`config.mk`:
```
export PLATFORM = asap7
export DESIGN_NAME = fetch_ctrl
export DESIGN_NICKNAME = d
export VERILOG_FILES = /design/src/rtl/fetch_ctrl_pkg.sv /design/src/rtl/fetch_ctrl.sv
export SDC_FILE = /design/constraint.sdc
export NUM_CORES = 1
export LEC_CHECK = 0
export BUFFER_PORTS_ARGS = -buffer_cell BUFx2_ASAP7_75t_R
export CAP_MARGIN = 20
export CORE_MARGIN = 1
export CORE_UTILIZATION = 35
export CORNER = TC
export CTS_BUF_LIST = BUFx16f_ASAP7_75t_R
export DETAILED_ROUTE_END_ITERATION = 6
export PLACE_DENSITY = 0.7
export SLEW_MARGIN = 20
export SYNTH_ARGS = -nofsm -noshare
export SYNTH_HDL_FRONTEND = slang
export SYNTH_SLANG_ARGS = --single-unit
```
`constraint.sdc`:
```
# times in ps, capacitances in fF
create_clock -name clk -period 810 [get_ports clk]
set_input_delay 40.5 -clock clk [delete_from_list [all_inputs] [get_ports clk]]
set_output_delay 40.5 -clock clk [all_outputs]
set_load 1 [all_outputs]
```
`src/rtl/fetch_ctrl_pkg.sv`:
```
// Shared definitions for the fetch-stage sequencer.
//   state_t     : sequencer states (BOOT, FETCH, REDIRECT, FLUSH)
//   PCSEL_*     : next-PC mux select codes
//   NOP_WORD    : instruction word loaded into IF/ID on a flush
package fetch_ctrl_pkg;

   typedef enum logic [1:0] {
      BOOT     = 2'd0,
      FETCH    = 2'd1,
      REDIRECT = 2'd2,
      FLUSH    = 2'd3
   } state_t;

   localparam logic [1:0]  PCSEL_INC = 2'b00;  // sequential PC + 4
   localparam logic [1:0]  PCSEL_TGT = 2'b01;  // registered redirect target
   localparam logic [1:0]  PCSEL_RST = 2'b10;  // reset vector

   localparam logic [31:0] NOP_WORD  = 32'h0000_0000;

endpackage

```
`src/rtl/fetch_ctrl.sv`:
```
// Fetch-stage sequencer: boots the PC from the reset vector, freezes fetch on
// load-use stalls and redirects the PC on EX/MEM branch resolution, flushing
// IF/ID for PIPE_BUBBLES cycles (REDIRECT cycle included) after each redirect.
// Ports:
//   clk, rst        : clock, synchronous active-high reset
//   stall_req       : hazard unit freeze request
//   PC_Src          : EX/MEM redirect request, target on EX_MEM_NPC
//   pc_we, pc_sel   : PC load enable and next-PC mux select
//   pc_target       : registered redirect target (mux input 01)
//   reset_pc        : constant reset vector (mux input 10)
//   if_id_we        : IF/ID load enable
//   if_id_flush     : IF/ID loads NOP instead of the fetched word
//   redirect_count  : accepted redirects, wrapping
module fetch_ctrl
   import fetch_ctrl_pkg::*;
#(
   parameter logic [31:0] RESET_PC     = 32'h0000_0000,
   parameter int          PIPE_BUBBLES = 2,
   parameter int          CNT_W        = 16
) (
   input  logic             clk,
   input  logic             rst,
   input  logic             stall_req,
   input  logic             PC_Src,
   input  logic [31:0]      EX_MEM_NPC,
   output logic             pc_we,
   output logic [1:0]       pc_sel,
   output logic [31:0]      pc_target,
   output logic [31:0]      reset_pc,
   output logic             if_id_we,
   output logic             if_id_flush,
   output logic [CNT_W-1:0] redirect_count
);

   state_t     state, state_nxt;
   logic [2:0] bub_cnt;
   logic       accept;

   assign reset_pc = RESET_PC;

   always_ff @(posedge clk) begin
      if (rst) begin
         state          <= BOOT;
         pc_target      <= '0;
         bub_cnt        <= '0;
         redirect_count <= '0;
      end else begin
         state <= state_nxt;
         if (accept) begin
            pc_target      <= EX_MEM_NPC;
            redirect_count <= redirect_count + 1'b1;
         end
         // Reload happens in REDIRECT so a re-accept from FLUSH restarts the window.
         if (state == REDIRECT)
            bub_cnt <= 3'(PIPE_BUBBLES - 1);
         else if (state == FLUSH)
            bub_cnt <= bub_cnt - 3'd1;
      end
   end

   always_comb begin
      state_nxt   = BOOT;
      accept      = 1'b0;
      pc_we       = 1'b0;
      if_id_we    = 1'b0;
      if_id_flush = 1'b1;
      pc_sel      = PCSEL_INC;
      case (state)
         BOOT: begin
            pc_sel      = PCSEL_RST;
            pc_we       = 1'b1;
            if_id_we    = 1'b1;
            if_id_flush = 1'b1;
            state_nxt   = FETCH;
         end
         FETCH: begin
            pc_we       = ~stall_req;
            if_id_we    = ~stall_req;
            if_id_flush = 1'b0;
            accept      = PC_Src;
            state_nxt   = PC_Src ? REDIRECT : FETCH;
         end
         REDIRECT: begin
            pc_sel      = PCSEL_TGT;
            pc_we       = 1'b1;
            if_id_we    = 1'b1;
            if_id_flush = 1'b1;
            state_nxt   = (PIPE_BUBBLES > 1) ? FLUSH : FETCH;
         end
         FLUSH: begin
            // Flush wins over stall: the slot is discarded anyway.
            pc_we       = 1'b1;
            if_id_we    = 1'b1;
            if_id_flush = 1'b1;
            accept      = PC_Src;
            if (PC_Src)
               state_nxt = REDIRECT;
            else if (bub_cnt == 3'd1)
               state_nxt = FETCH;
            else
               state_nxt = FLUSH;
         end
         default: state_nxt = BOOT;
      endcase
      if (rst) begin
         accept      = 1'b0;
         pc_we       = 1'b0;
         if_id_we    = 1'b0;
         if_id_flush = 1'b1;
         pc_sel      = PCSEL_INC;
      end
   end

endmodule
```
`asap7_excerpts/config.mk`:
```
# From asap7/config.mk (excerpt)
# The design's config.mk overrides what is set with ?=.
export DONT_USE_CELLS          = *x1p*_ASAP7* *xp*_ASAP7*
export DONT_USE_CELLS          += SDF* ICG*
export PLACE_DENSITY ?= 0.60
export MIN_ROUTING_LAYER       ?= M2
export MIN_CLK_ROUTING_LAYER   ?= M4
export MAX_ROUTING_LAYER       ?= M7
```
`asap7_excerpts/tech.lef`:
```
# From asap7/lef/asap7_tech_1x_201209.lef (excerpt)
LAYER M2
  TYPE ROUTING ;
  DIRECTION HORIZONTAL ;
  WIDTH 0.018 ;
  PITCH 0.045 0.036 ;
END M2
LAYER M3
  TYPE ROUTING ;
  DIRECTION VERTICAL ;
  PITCH 0.036 ;
  WIDTH 0.018 ;
END M3
LAYER M4
  TYPE ROUTING ;
  DIRECTION HORIZONTAL ;
  PITCH 0.048 ;
  WIDTH 0.024 ;
END M4
LAYER M5
  TYPE ROUTING ;
  DIRECTION VERTICAL ;
  PITCH 0.048 ;
  WIDTH 0.024 ;
END M5
LAYER M6
  TYPE ROUTING ;
  DIRECTION HORIZONTAL ;
  PITCH 0.064 ;
  WIDTH 0.032 ;
END M6
LAYER M7
  TYPE ROUTING ;
  DIRECTION VERTICAL ;
  PITCH 0.064 ;
  WIDTH 0.032 ;
  TYPE ROUTING ;
  DIRECTION VERTICAL ;
END M7
# From asap7/lef/asap7sc7p5t_28_R_1x_220121a.lef (excerpt)
SITE asap7sc7p5t
  CLASS CORE ;
  SIZE 0.054 BY 0.270 ;
END asap7sc7p5t
```
`asap7_excerpts/setRC.tcl`:
```
# From asap7/setRC.tcl (excerpt)
# kohm/um and fF/um, for estimates until the routed wires are extracted.
set_layer_rc -layer M2 -resistance 4.62311E-02 -capacitance 1.84542E-01
set_layer_rc -layer M3 -resistance 3.63251E-02 -capacitance 1.53955E-01
set_layer_rc -layer M4 -resistance 2.03083E-02 -capacitance 1.89434E-01
set_layer_rc -layer M5 -resistance 1.93005E-02 -capacitance 1.71593E-01
set_layer_rc -layer M6 -resistance 1.18619E-02 -capacitance 1.76146E-01
set_layer_rc -layer M7 -resistance 1.25311E-02 -capacitance 1.47030E-01
set_wire_rc -signal -resistance 3.23151E-02 -capacitance 1.73323E-01
set_wire_rc -clock -resistance 5.13971E-02 -capacitance 1.44549E-01
```
`asap7_excerpts/cells.lib`:
```
/* Parts of the Liberty data used for synthesis and timing (excerpt, values as in the source). It
   holds, for a selection of cell families, the type with the most total area after synthesis (run
   1). Some cells of the worst setup path after layout (run 1) are included. Some of that path's
   arcs have their delay table, in full. Where several tables fit an arc's edges, the slowest sets
   its delay; tables that set no delay on this path are left out. Further tables are examples, with
   their first few index points only. Units and nominal conditions, the same in each file, are given
   once. Other cells, attributes and tables are omitted. */
/* asap7/lib/NLDM/asap7sc7p5t_AO_RVT_TT_nldm_211120.lib.gz */
library (asap7sc7p5t_AO_RVT_TT_nldm_211120) {
  delay_model : table_lookup;
  capacitive_load_unit (1,ff);
  leakage_power_unit : "1pW";
  time_unit : "1ps";
  voltage_unit : "1V";
  input_threshold_pct_fall : 50;
  input_threshold_pct_rise : 50;
  nom_temperature : 25;
  nom_voltage : 0.7;
  output_threshold_pct_fall : 50;
  output_threshold_pct_rise : 50;
  slew_lower_threshold_pct_fall : 10;
  slew_lower_threshold_pct_rise : 10;
  slew_upper_threshold_pct_fall : 90;
  slew_upper_threshold_pct_rise : 90;
  operating_conditions (PVT_0P7V_25C) {
    process : 1;
    temperature : 25;
    voltage : 0.7;
  }
  cell (AO22x1_ASAP7_75t_R) {
    area : 0.13122;
    leakage_power () {
      value : 109.675;
    }
    pin (Y) {
      direction : output;
      function : "(A1 * A2) + (B1 * B2)";
      max_capacitance : 46.08;
    }
    pin (A1) {
      direction : input;
      capacitance : 0.373286;
    }
    pin (A2) {
      direction : input;
      capacitance : 0.408576;
    }
    pin (B1) {
      direction : input;
      capacitance : 0.396932;
    }
    pin (B2) {
      direction : input;
      capacitance : 0.423442;
    }
  }
}
/* asap7/lib/NLDM/asap7sc7p5t_INVBUF_RVT_TT_nldm_220122.lib.gz */
library (asap7sc7p5t_INVBUF_RVT_TT_nldm_211120) {
  lu_table_template (delay_template_7x7_x1) {
    variable_1 : input_net_transition;
    variable_2 : total_output_net_capacitance;
  }
  cell (BUFx2_ASAP7_75t_R) {
    area : 0.0729;
    leakage_power () {
      value : 136.426;
    }
    pin (Y) {
      direction : output;
      function : "A";
      max_capacitance : 92.16;
    }
    pin (A) {
      direction : input;
      capacitance : 0.534279;
    }
  }
  cell (INVx1_ASAP7_75t_R) {
    area : 0.04374;
    leakage_power () {
      value : 51.1588;
    }
    pin (Y) {
      direction : output;
      function : "!A";
      max_capacitance : 46.08;
      timing () {
        related_pin : "A";
        timing_sense : negative_unate;
        timing_type : combinational;
        cell_rise (delay_template_7x7_x1) {
          index_1 ("5, 10, 20, 40, 80, 160, 320");
          index_2 ("0.72, 1.44, 2.88, 5.76, 11.52, 23.04, 46.08");
          values ( \
            "6.90715, 9.84125, 15.5755, 26.9756, 49.6911, 95.0852, 185.841", \
            "8.69936, 11.6159, 17.3129, 28.738, 51.4415, 96.774, 187.526", \
            "11.5932, 15.2686, 21.1646, 32.4575, 55.0418, 100.506, 191.151", \
            "15.6899, 20.6986, 28.2361, 39.9619, 62.513, 107.798, 198.791", \
            "21.0838, 28.1233, 38.7407, 54.3196, 77.9532, 123.03, 213.516", \
            "28.5652, 38.3047, 53.061, 74.7708, 106.1, 154.007, 243.749", \
            "38.8422, 52.0426, 72.259, 102.852, 146.785, 210.057, 305.864" \
          );
        }
      }
    }
    pin (A) {
      direction : input;
      capacitance : 0.619928;
    }
  }
}
/* asap7/lib/NLDM/asap7sc7p5t_SEQ_RVT_TT_nldm_220123.lib */
library (asap7sc7p5t_SEQ_RVT_TT_nldm_220123) {
  power_lut_template (passive_power_template_7x1) {
    variable_1 : input_transition_time;
  }
  cell (DFFHQNx1_ASAP7_75t_R) {
    area : 0.2916;
    leakage_power () {
      value : 229.737;
    }
    pin (QN) {
      direction : output;
      function : "IQN";
      max_capacitance : 46.08;
    }
    pin (CLK) {
      direction : input;
      capacitance : 0.474736;
      internal_power () {
        when : "(!D * !QN)";
        fall_power (passive_power_template_7x1) {
          index_1 ("5, 10, 20");
          values ( \
            "0.573837, 0.570405, 0.564506" \
          );
        }
      }
    }
    pin (D) {
      direction : input;
      capacitance : 0.558822;
    }
    ff (IQN,IQNN) {
      clocked_on : "CLK";
      next_state : "!D";
    }
  }
}
/* asap7/lib/NLDM/asap7sc7p5t_SIMPLE_RVT_TT_nldm_211120.lib.gz */
library (asap7sc7p5t_SIMPLE_RVT_TT_nldm_211120) {
  lu_table_template (delay_template_7x7_x1) {
    variable_1 : input_net_transition;
    variable_2 : total_output_net_capacitance;
  }
  cell (AND3x1_ASAP7_75t_R) {
    area : 0.08748;
    leakage_power () {
      value : 100.76;
    }
    pin (Y) {
      direction : output;
      function : "(A * B * C)";
      max_capacitance : 46.08;
      timing () {
        related_pin : "A";
        timing_sense : positive_unate;
        timing_type : combinational;
        cell_rise (delay_template_7x7_x1) {
          index_1 ("5, 10, 20, 40, 80, 160, 320");
          index_2 ("0.72, 1.44, 2.88, 5.76, 11.52, 23.04, 46.08");
          values ( \
            "21.9032, 25.6856, 32.1542, 43.9193, 66.7778, 112.209, 202.934", \
            "23.199, 27.0287, 33.423, 45.264, 68.1175, 113.545, 204.27", \
            "26.0651, 29.7847, 36.242, 48.0587, 70.9473, 116.391, 207.117", \
            "30.938, 34.7693, 41.3084, 53.1461, 75.9972, 121.454, 212.187", \
            "37.527, 41.366, 47.9587, 60.032, 83.1851, 128.678, 219.423", \
            "46.8281, 50.8046, 57.4809, 69.4922, 92.6312, 138.593, 229.408", \
            "59.5596, 63.9331, 70.9588, 83.0421, 106.127, 151.84, 243.007" \
          );
        }
      }
    }
    pin (A) {
      direction : input;
      capacitance : 0.589755;
    }
    pin (B) {
      direction : input;
      capacitance : 0.553015;
    }
    pin (C) {
      direction : input;
      capacitance : 0.55229;
    }
  }
  cell (XNOR2x2_ASAP7_75t_R) {
    area : 0.16038;
    pin (Y) {
      direction : output;
      function : "(A * B) + (!A * !B)";
      max_capacitance : 92.16;
      timing () {
        related_pin : "B";
        timing_sense : positive_unate;
        timing_type : combinational;
        when : "A";
        cell_rise (delay_template_7x7_x1) {
          index_1 ("5, 10, 20, 40, 80, 160, 320");
          index_2 ("1.44, 2.88, 5.76, 11.52, 23.04, 46.08, 92.16");
          values ( \
            "22.3553, 26.1395, 32.61, 44.4656, 67.4577, 113.131, 204.299", \
            "23.8582, 27.6292, 34.0974, 45.9548, 68.9524, 114.627, 205.796", \
            "27.1661, 30.9165, 37.3785, 49.2335, 72.2339, 117.911, 209.079", \
            "33.0188, 36.8211, 43.2759, 55.1543, 78.1709, 123.862, 215.042", \
            "41.1439, 45.0216, 51.5942, 63.5779, 86.7565, 132.376, 223.508", \
            "52.2915, 56.4018, 63.1445, 75.1174, 98.0915, 144.059, 235.277", \
            "66.4744, 71.0558, 78.2856, 90.4357, 113.369, 159.322, 250.654" \
          );
        }
      }
    }
    pin (A) {
      direction : input;
      capacitance : 0.972655;
    }
    pin (B) {
      direction : input;
      capacitance : 0.940348;
    }
  }
}
```
Word level (Yosys, flattened, before mapping)
Cells that the tools add are included.

Register bits after elaboration: 53. Output and inout bits: 85. Input port bits: 36.

Mux-type cells: 14. Add/sub/neg operators: 2. Eq/ne operators: 4. Bitwise operators: 1. Reductions and logical operators: 5.

Operators with widths (count): adder 16 x 1 -> 16 bit (second input constant) (1); 2-to-1 mux 2 bit (4); one-hot mux 2 bit (4 select lines) (1); 2-to-1 mux 1 bit (6); == test 2 bit (second input constant) (2); one-hot mux 1 bit (2 select lines) (2); one-hot mux 2 bit (2 select lines) (1); OR reduction 2 bit (2); == test 3 x 1 -> 1 bit (second input constant) (1); OR reduction 3 bit (1); subtractor 3 x 1 -> 3 bit (second input constant) (1); == test 2 x 1 -> 1 bit (second input constant) (1); logical NOT 2 bit (1); nonzero test 2 bit (1); NOT 1 bit (1).

Depth between registers and ports, before layout
Gate-level depths: netlist (run 1).

Word-level depth: 4. Gate-level depth with buffers: 7.

Least setup slack after synthesis (run 1)
No wires, ideal clock.

Path type: flip-flop to flip-flop. Start point: reg redirect_count[1]. End point: reg redirect_count[15]. Required time: 789.8 ps. Stages on the path, launching flop included: 7. Setup time: 20.2 ps. Arrival: 266.9 ps. Setup slack: 522.9 ps. Cell sequence: DFFHQNx1 -> OR4x1 -> OR4x1 -> BUFx6f -> OR5x1 -> OAI21x1 -> AND3x2.

Word-level cells in the longest chain between the ends: 1.

Ends and longest elaborated chain: start: declaration (line fetch_ctrl.sv:32) `output logic [CNT_W-1:0] redirect_count`; start signal: assignment (line fetch_ctrl.sv:51) `redirect_count <= redirect_count + 1'b1;`; adder 16 x 1 -> 16 bit (line fetch_ctrl.sv:51).

Every way passes these cells. A chain may end at the register's enable or synchronous reset.

Worst setup path in the final report (run 1)
Start point: reg state[0]. End point: reg redirect_count[0].

Word-level cells in the longest chain between the ends: 4.

Ends and longest elaborated chain: start: declaration (line fetch_ctrl.sv:35) `state_t state, state_nxt;`; start signal: assignment (line fetch_ctrl.sv:48) `state <= state_nxt;`; == test 2 bit / == test 2 x 1 -> 1 bit (equally long branches) (line fetch_ctrl.sv:68) `case (state)`; OR reduction 2 bit (no source line) (*); 2-to-1 mux 1 bit (*) (line fetch_ctrl.sv:68); 2-to-1 mux 1 bit (*) (line fetch_ctrl.sv:105) `if (rst) begin`.

Every way passes the cells marked *; elsewhere a longest branch is shown, timed or not.

Cells and area after synthesis (run 1), for the excerpt's cell types
Cells by type: DFFHQNx1 (count 53, area 15.455 um^2); AO22x1 (count 32, area 4.199 um^2); BUFx2 (count 43, area 3.135 um^2); INVx1 (count 55, area 2.406 um^2); AND3x1 (count 14, area 1.225 um^2); XNOR2x2 (count 4, area 0.642 um^2); other types (18) (count 58, area 5.672 um^2); all cells (count 259, area 32.732 um^2).

Cell delays on the worst setup path of the routed design (run 1)
Extracted parasitics: loads include the wires, and delays are computed at the effective capacitance, not at the whole load.

Path type: flip-flop to flip-flop. Clock arrival at the launching flip-flop: 40.3 ps.

Arc by arc: DFFHQNx1 (timing arc CLK->QN, transitions rise->fall, input wire delay 0.0 ps, input transition 11.7 ps, load capacitance 7.95 fF, arc delay 81.2 ps, arrival at the output 121.4 ps); INVx1 (timing arc A->Y, transitions fall->rise, input wire delay 0.5 ps, input transition 70.0 ps, load capacitance 3.08 fF, arc delay 37.0 ps, arrival at the output 158.9 ps); AND3x1 (timing arc A->Y, transitions rise->rise, input wire delay 0.3 ps, input transition 44.0 ps, load capacitance 19.85 fF, arc delay 107.2 ps, arrival at the output 266.4 ps); XNOR2x2 (timing arc B->Y, transitions rise->rise, input wire delay 3.0 ps, input transition 189.3 ps, load capacitance 0.62 fF, arc delay 52.5 ps, arrival at the output 321.9 ps); AND2x2 (timing arc B->Y, transitions rise->rise, input wire delay 0.0 ps, input transition 14.1 ps, load capacitance 0.74 fF, arc delay 20.5 ps, arrival at the output 342.5 ps).

Arrival: 342.5 ps. Required time: 838.0 ps. Setup slack: 495.5 ps.

==> results of run 1 <==
==> power breakdown <==
part | internal, mW | total [mW] | switching, mW
combinational | 0.00754 | 0.0150 | 0.00747
sequential | 0.0820 | 0.0836 | 0.00152
clock | 0.0433 | 0.0704 | 0.0271
total | 0.133 | 0.169 | 0.0361
==> area by class of cell <==
| type | count | area, µm² |
|---|---|---|
| fillers | 494 | 50.0 |
| flip-flops and latches | 53 | 15.5 |
| multi-input cells | 105 | 11.4 |
| repair buffers | 88 | 6.42 |
| inverters | 55 | 2.41 |
| well taps | 70 | 2.04 |
| clock buffers | 5 | 1.60 |
| tie cells | 32 | 1.40 |
| clock inverters | 2 | 0.102 |
==> cell usage after synthesis (all sizes together) <==
cell / number
OR3: 10
OR2: 4
AO21: 3
INV: 55
BUF: 45
OAI21: 3
OA21: 4
DFFHQN: 53
OR5: 1
XNOR2: 5
AND2: 7
AND4: 1
AO221: 1
OR4: 6
AND3: 15
NAND2: 6
NOR2: 6
AO22: 32
OAI22: 1
TIELO: 1
==> cells by family after synthesis <==
logic type | share of synthesized area [%]
AOI/OAI and AO/OA | 16.8
xor gates and xnor gates | 2.49
buffers and inverters | 17.8
DFF | 47.2
other | 0.134
and+or+nand+nor | 15.5
==> flip-flops by register name, indices dropped and copies added (netlist names) <==
signal          cells
bub_cnt             3
pc_target          32
state               2
redirect_count     16
==> metal layers <==
| metal | track usage (%) | share of wire, % |
|---|---|---|
| M7 | 0 | 0 |
| M6 | 0 | 0 |
| M5 | 3.31 | 9.5 |
| M4 | 2.93 | 11 |
| M3 | 8.83 | 38 |
| M2 | 12.4 | 41 |
==> worst min path at each step <==
stage | start | end | slack [ps] | cells after the start
floorplan | EX_MEM_NPC[0] | pc_target[0] | 50 | 1
global placement | pc_target[2] | pc_target[2] | 63 | 2
detailed placement | pc_target[2] | pc_target[2] | 63 | 2
CTS | EX_MEM_NPC[26] | pc_target[26] | 21 | 2
global route | EX_MEM_NPC[29] | pc_target[29] | 22 | 2
finish | EX_MEM_NPC[31] | pc_target[31] | 22 | 2
==> results.yml, run 1 <==
yosys:
  synth_top_cell_by_area: "DFFHQNx1"
  ys_seq_area_share_pct: 47.2
  yosysWarnings: 1
  synth_area_um2: 32.7
  synth_top_cell_area_share_pct: 47.2
  postSynthCellCount: 259
  synth-seq-cells: 53
  synth_cell_type_count: 24
  syn_avg_cell_area_um2: 0.126
  synth_area_leaders: "DFFHQNx1 (47%), AO22x1 (13%), BUFx2 (9.6%)"
finish:
  area_growth_pct: 24.7
  final_cell_area_um2: 40.8
  fin_nets: 376
  final_common_cell: "BUFx2"
  drive_gt1_share_pct: 33.5
  final_util_pct: 44.9
  final_cell_mix: "BUFx2 (88), INVx1 (56), DFFHQNx1 (53), AO22x1 (32), TIELOx1 (32)"
  antennaDiodeCount: 0
  stdcell_count: 410
cts:
  cts_resized: 0
  cts_buffers: 5
  cts_htree_levels: 2
  clkTransAtPathRegs_ps: 12
  cts_tree: "built"
  root_buffer: "BUFx16f"
  cts_hold_buf: 0
  clock_path_buffers: 2
  cts_sinks: 53
  cts_setup_buffers: 0
  insertion_delay_ps: 41
routing:
  wire_per_inst_um: 1.51
  routed_wl_um: 621
  wl_m2_um: 254
  dr.pass1.iters: 2
  first_iter_violations: 38
  via_count: 2204
  drc_errors: 0
  viasPerCell: 5.38
  wl_m4_um: 68
  drtAntennaViolNets: 0
  m3_wirelength_um: 238
setup_path:
  crit_end: "redirect_count[0]"
  r2r_cells: 4
  cpLargestDelayFamily: "simple AND/OR/NAND/NOR gates"
  timing.rr.start: "state[0]"
  path_cells: "INVx1 -> AND3x1 -> XNOR2x2 -> AND2x2"
  crit_path_end_kind: "register"
  worstPathArrival_ps: 343
  crit_path_top_delay_cell: "AND3x1"
  crit_buf_inv: 1
  startpoint: "state[0]"
  ff2ff_setup_slack_ps: 496
  critPathRequiredTime_ps: 838
  cp.depth: 4
  start_kind: "register"
  crit_type: "register to register"
  critPathMaxFanout: 34
  cpPeakStageDelay_ps: 107
  reg2reg_to: "redirect_count[0]"
pwr:
  ir_worst_vdd_mv: 1.69
  power_mw: 0.169
  pwr_density_cell_nw_per_um2: 4140
  cellLeakagePower_nw: 35.8
place:
  place_area_um2: 39.1
  io_buffer_count: 88
  place_congestion: 0.519
  placedCellCount: 403
  dpl.hpwl_um: 480
  pre_cts_slack_ps: 463
sta:
  finalMaxSlewViolations: 0
  fin_hold_ws_ps: 22.2
  tightest_slew_ps: 190
  fin_crit_ps: 314
  final-setup-viol-count: 0
  clock_skew_ps: 2.83
  fmax_ghz: 3.18
  rsz0062_at_grt: "no"
  slew_headroom_pct: 40.8
  final.setup.worst_slack_ps: 496
  post-route-period-util_pct: 38.8
  hold_viol_final: 0
  fin_tns_setup_ps: 0
run_status:
  status: "completed"
global_routing:
  overflow: 0
  grt_pass1_wl_um: 979
  grt_pass1_vias: 2147
  grt_start_max_net_pins: 35
  track_usage_pct: 5.49
floorplanning:
  die_h_um: 11.7
  die_area_um2: 136
  coreArea_um2: 90.8
  die_w_um: 11.7
  rows: 35
  start_util_pct: 36.0
  io_pins: 121
run:
  cap_violations: 0
hold_path:
  hp-class: "input pin to register"
No activity file was read; power rests on OpenSTA's default activity.
==> run 2: changes to the inputs <==
clock period = 310 ps   (was 810 ps; I/O delays follow)
==> results.yml, run 2 (synthesized netlist as in run 1, its figures left out) <==
run_status:
  status: "completed"
global_routing:
  grt_util_m2_pct: 12.6
  grt_pass1_wl_um: 1070
  grt_start_max_net_pins: 34
  grt_busiest_layer: "M2"
  overflow: 0
  use_m3_pct: 11.1
  grt_pass1_vias: 2428
  track_usage_pct: 5.98
  m4_usage_pct: 3.22
routing:
  first_iter_violations: 14
  routed_wl_um: 665
  wl_m4_um: 78
  wire_per_inst_um: 1.48
  drtAntennaViolNets: 0
  wl_m2_um: 257
  via_count: 2440
  m3_wirelength_um: 286
  dr.pass1.iters: 4
  drc_errors: 0
  viasPerCell: 5.42
sta:
  slew_headroom_pct: 69.5
  tightest_slew_ps: 97.6
  rsz0062_at_grt: "no"
  hold_viol_final: 0
  finalMaxSlewViolations: 0
  fmax_ghz: 3.73
  final-setup-viol-count: 0
  fin_crit_ps: 268
  fin_hold_ws_ps: 13.6
  post-route-period-util_pct: 86.4
  clock_skew_ps: 2.96
  fin_tns_setup_ps: 0
place:
  placedCellCount: 409
  dpl.hpwl_um: 494
  io_buffer_count: 88
  place_congestion: 0.518
setup_path:
  crit_buf_inv: 1
  crit_path_end_kind: "register"
  crit_type: "register to register"
  critPathMaxFanout: 6
  critPathRequiredTime_ps: 339
  path_cells: "OR4x1 -> OR4x1 -> BUFx3 -> OR3x1 -> XNOR2x2 -> AND2x2"
  timing.critical_path.mode_cell: "OR4x1"
  start_kind: "register"
  cpLargestDelayFamily: "simple AND/OR/NAND/NOR gates"
  crit_path_top_delay_cell: "DFFHQNx1"
  timing.rr.start: "redirect_count[2]"
  reg2reg_to: "redirect_count[10]"
  r2r_cells: 6
  cpPeakStageDelay_ps: 52
  worstPathArrival_ps: 297
  ff2ff_setup_slack_ps: 42
floorplanning:
  die_w_um: 11.7
  die_h_um: 11.7
  io_pins: 121
  coreArea_um2: 90.8
  start_util_pct: 36.0
  rows: 35
  die_area_um2: 136
cts:
  clock_path_buffers: 2
  root_buffer: "BUFx16f"
  insertion_delay_ps: 41
  clkTransAtPathRegs_ps: 13
  cts_buffers: 5
  cts_htree_levels: 2
  cts_sinks: 53
  cts_tree: "built"
finish:
  final_util_pct: 48.2
  antennaDiodeCount: 0
  largest_reg_flops: 32
  final_cell_mix: "BUFx2 (121), INVx1 (56), DFFHQNx1 (53), AO22x1 (32), TIELOx1 (32)"
  max_flop_register: "pc_target"
  top_regs: "pc_target: 32 flops, redirect_count: 16 flops, bub_cnt: 3 flops"
  fillCellCount: 438
  drive_gt1_share_pct: 40.5
  fin_nets: 415
  stdcell_count: 450
  final_common_cell: "BUFx2"
  area_growth_pct: 33.9
hold_path:
  hp-start: "EX_MEM_NPC[23]"
  hold_depth: 3
  hp-class: "input pin to register"
  holdPathEnd: "pc_target[23]"
run:
  cap_violations: 0
pwr:
  pwr_density_cell_nw_per_um2: 10300
  cellLeakagePower_nw: 39.0
  ir_worst_vdd_mv: 3.39
-- run 2: worst max-delay path by stage --
stage	from	end	depth (start not counted)
after CTS	redirect_count[2]	redirect_count[10]	6
after detailed placement	redirect_count[2]	redirect_count[10]	6
final	redirect_count[2]	redirect_count[10]	6
after global routing	redirect_count[2]	redirect_count[10]	6
after global placement	redirect_count[2]	redirect_count[10]	6
after floorplan	redirect_count[1]	redirect_count[15]	6
-- run 2: final cells by class --
cell class | instances | area [µm²] | area share, %
tie cells | 32 | 1.40 | 3.19
clock inverters | 3 | 0.160 | 0.366
well taps | 70 | 2.04 | 4.66
inverters | 55 | 2.41 | 5.49
repair buffers | 127 | 9.35 | 21.3
multi-input cells | 105 | 11.4 | 26.0
clock buffers | 5 | 1.60 | 3.66
flip-flops and latches | 53 | 15.5 | 35.3
-- run 2: report_power, final --
part,internal [mW],leakage [nW],switching (mW)
logic,0.0259,24.6,0.0227
registers,0.214,11.7,0.00307
clock network,0.114,2.69,0.0722
total,0.354,39.0,0.0980
-- run 2: repair_timing --
item / in CTS / in global routing
hold buffers: 33 / 0
setup buffers: 0 / 0
resized for setup: 0 / 0
hold endpoints to repair: 33 / 0
-- run 2: worst reg2reg max path, stage delays in order, from the launching register on --
cell and delay, ps:
DFFHQNx1 52, OR4x1 43, OR4x1 49, BUFx3 29, OR3x1 33, XNOR2x2 31
AND2x2 19
-- run 2: layer usage --
layer / vias to the layer above / part of all wire (%)
M6: 0 / 0
M2: 1211 / 39
M3: 166 / 43
M4: 60 / 12
M1: 1003 / -
M5: 0 / 6.3
M7: - / 0
-- run 2: stage by stage --
stage                     total power [mW]  worst slack [ps]  area, µm²
after floorplan                      0.254              22.9       34.1
after global placement               0.264              41.4       39.6
after detailed placement             0.264              39.0       39.6
after CTS                            0.456              42.9       43.8
after global routing                 0.464              32.7       43.8
final                                0.452              42.0       43.8
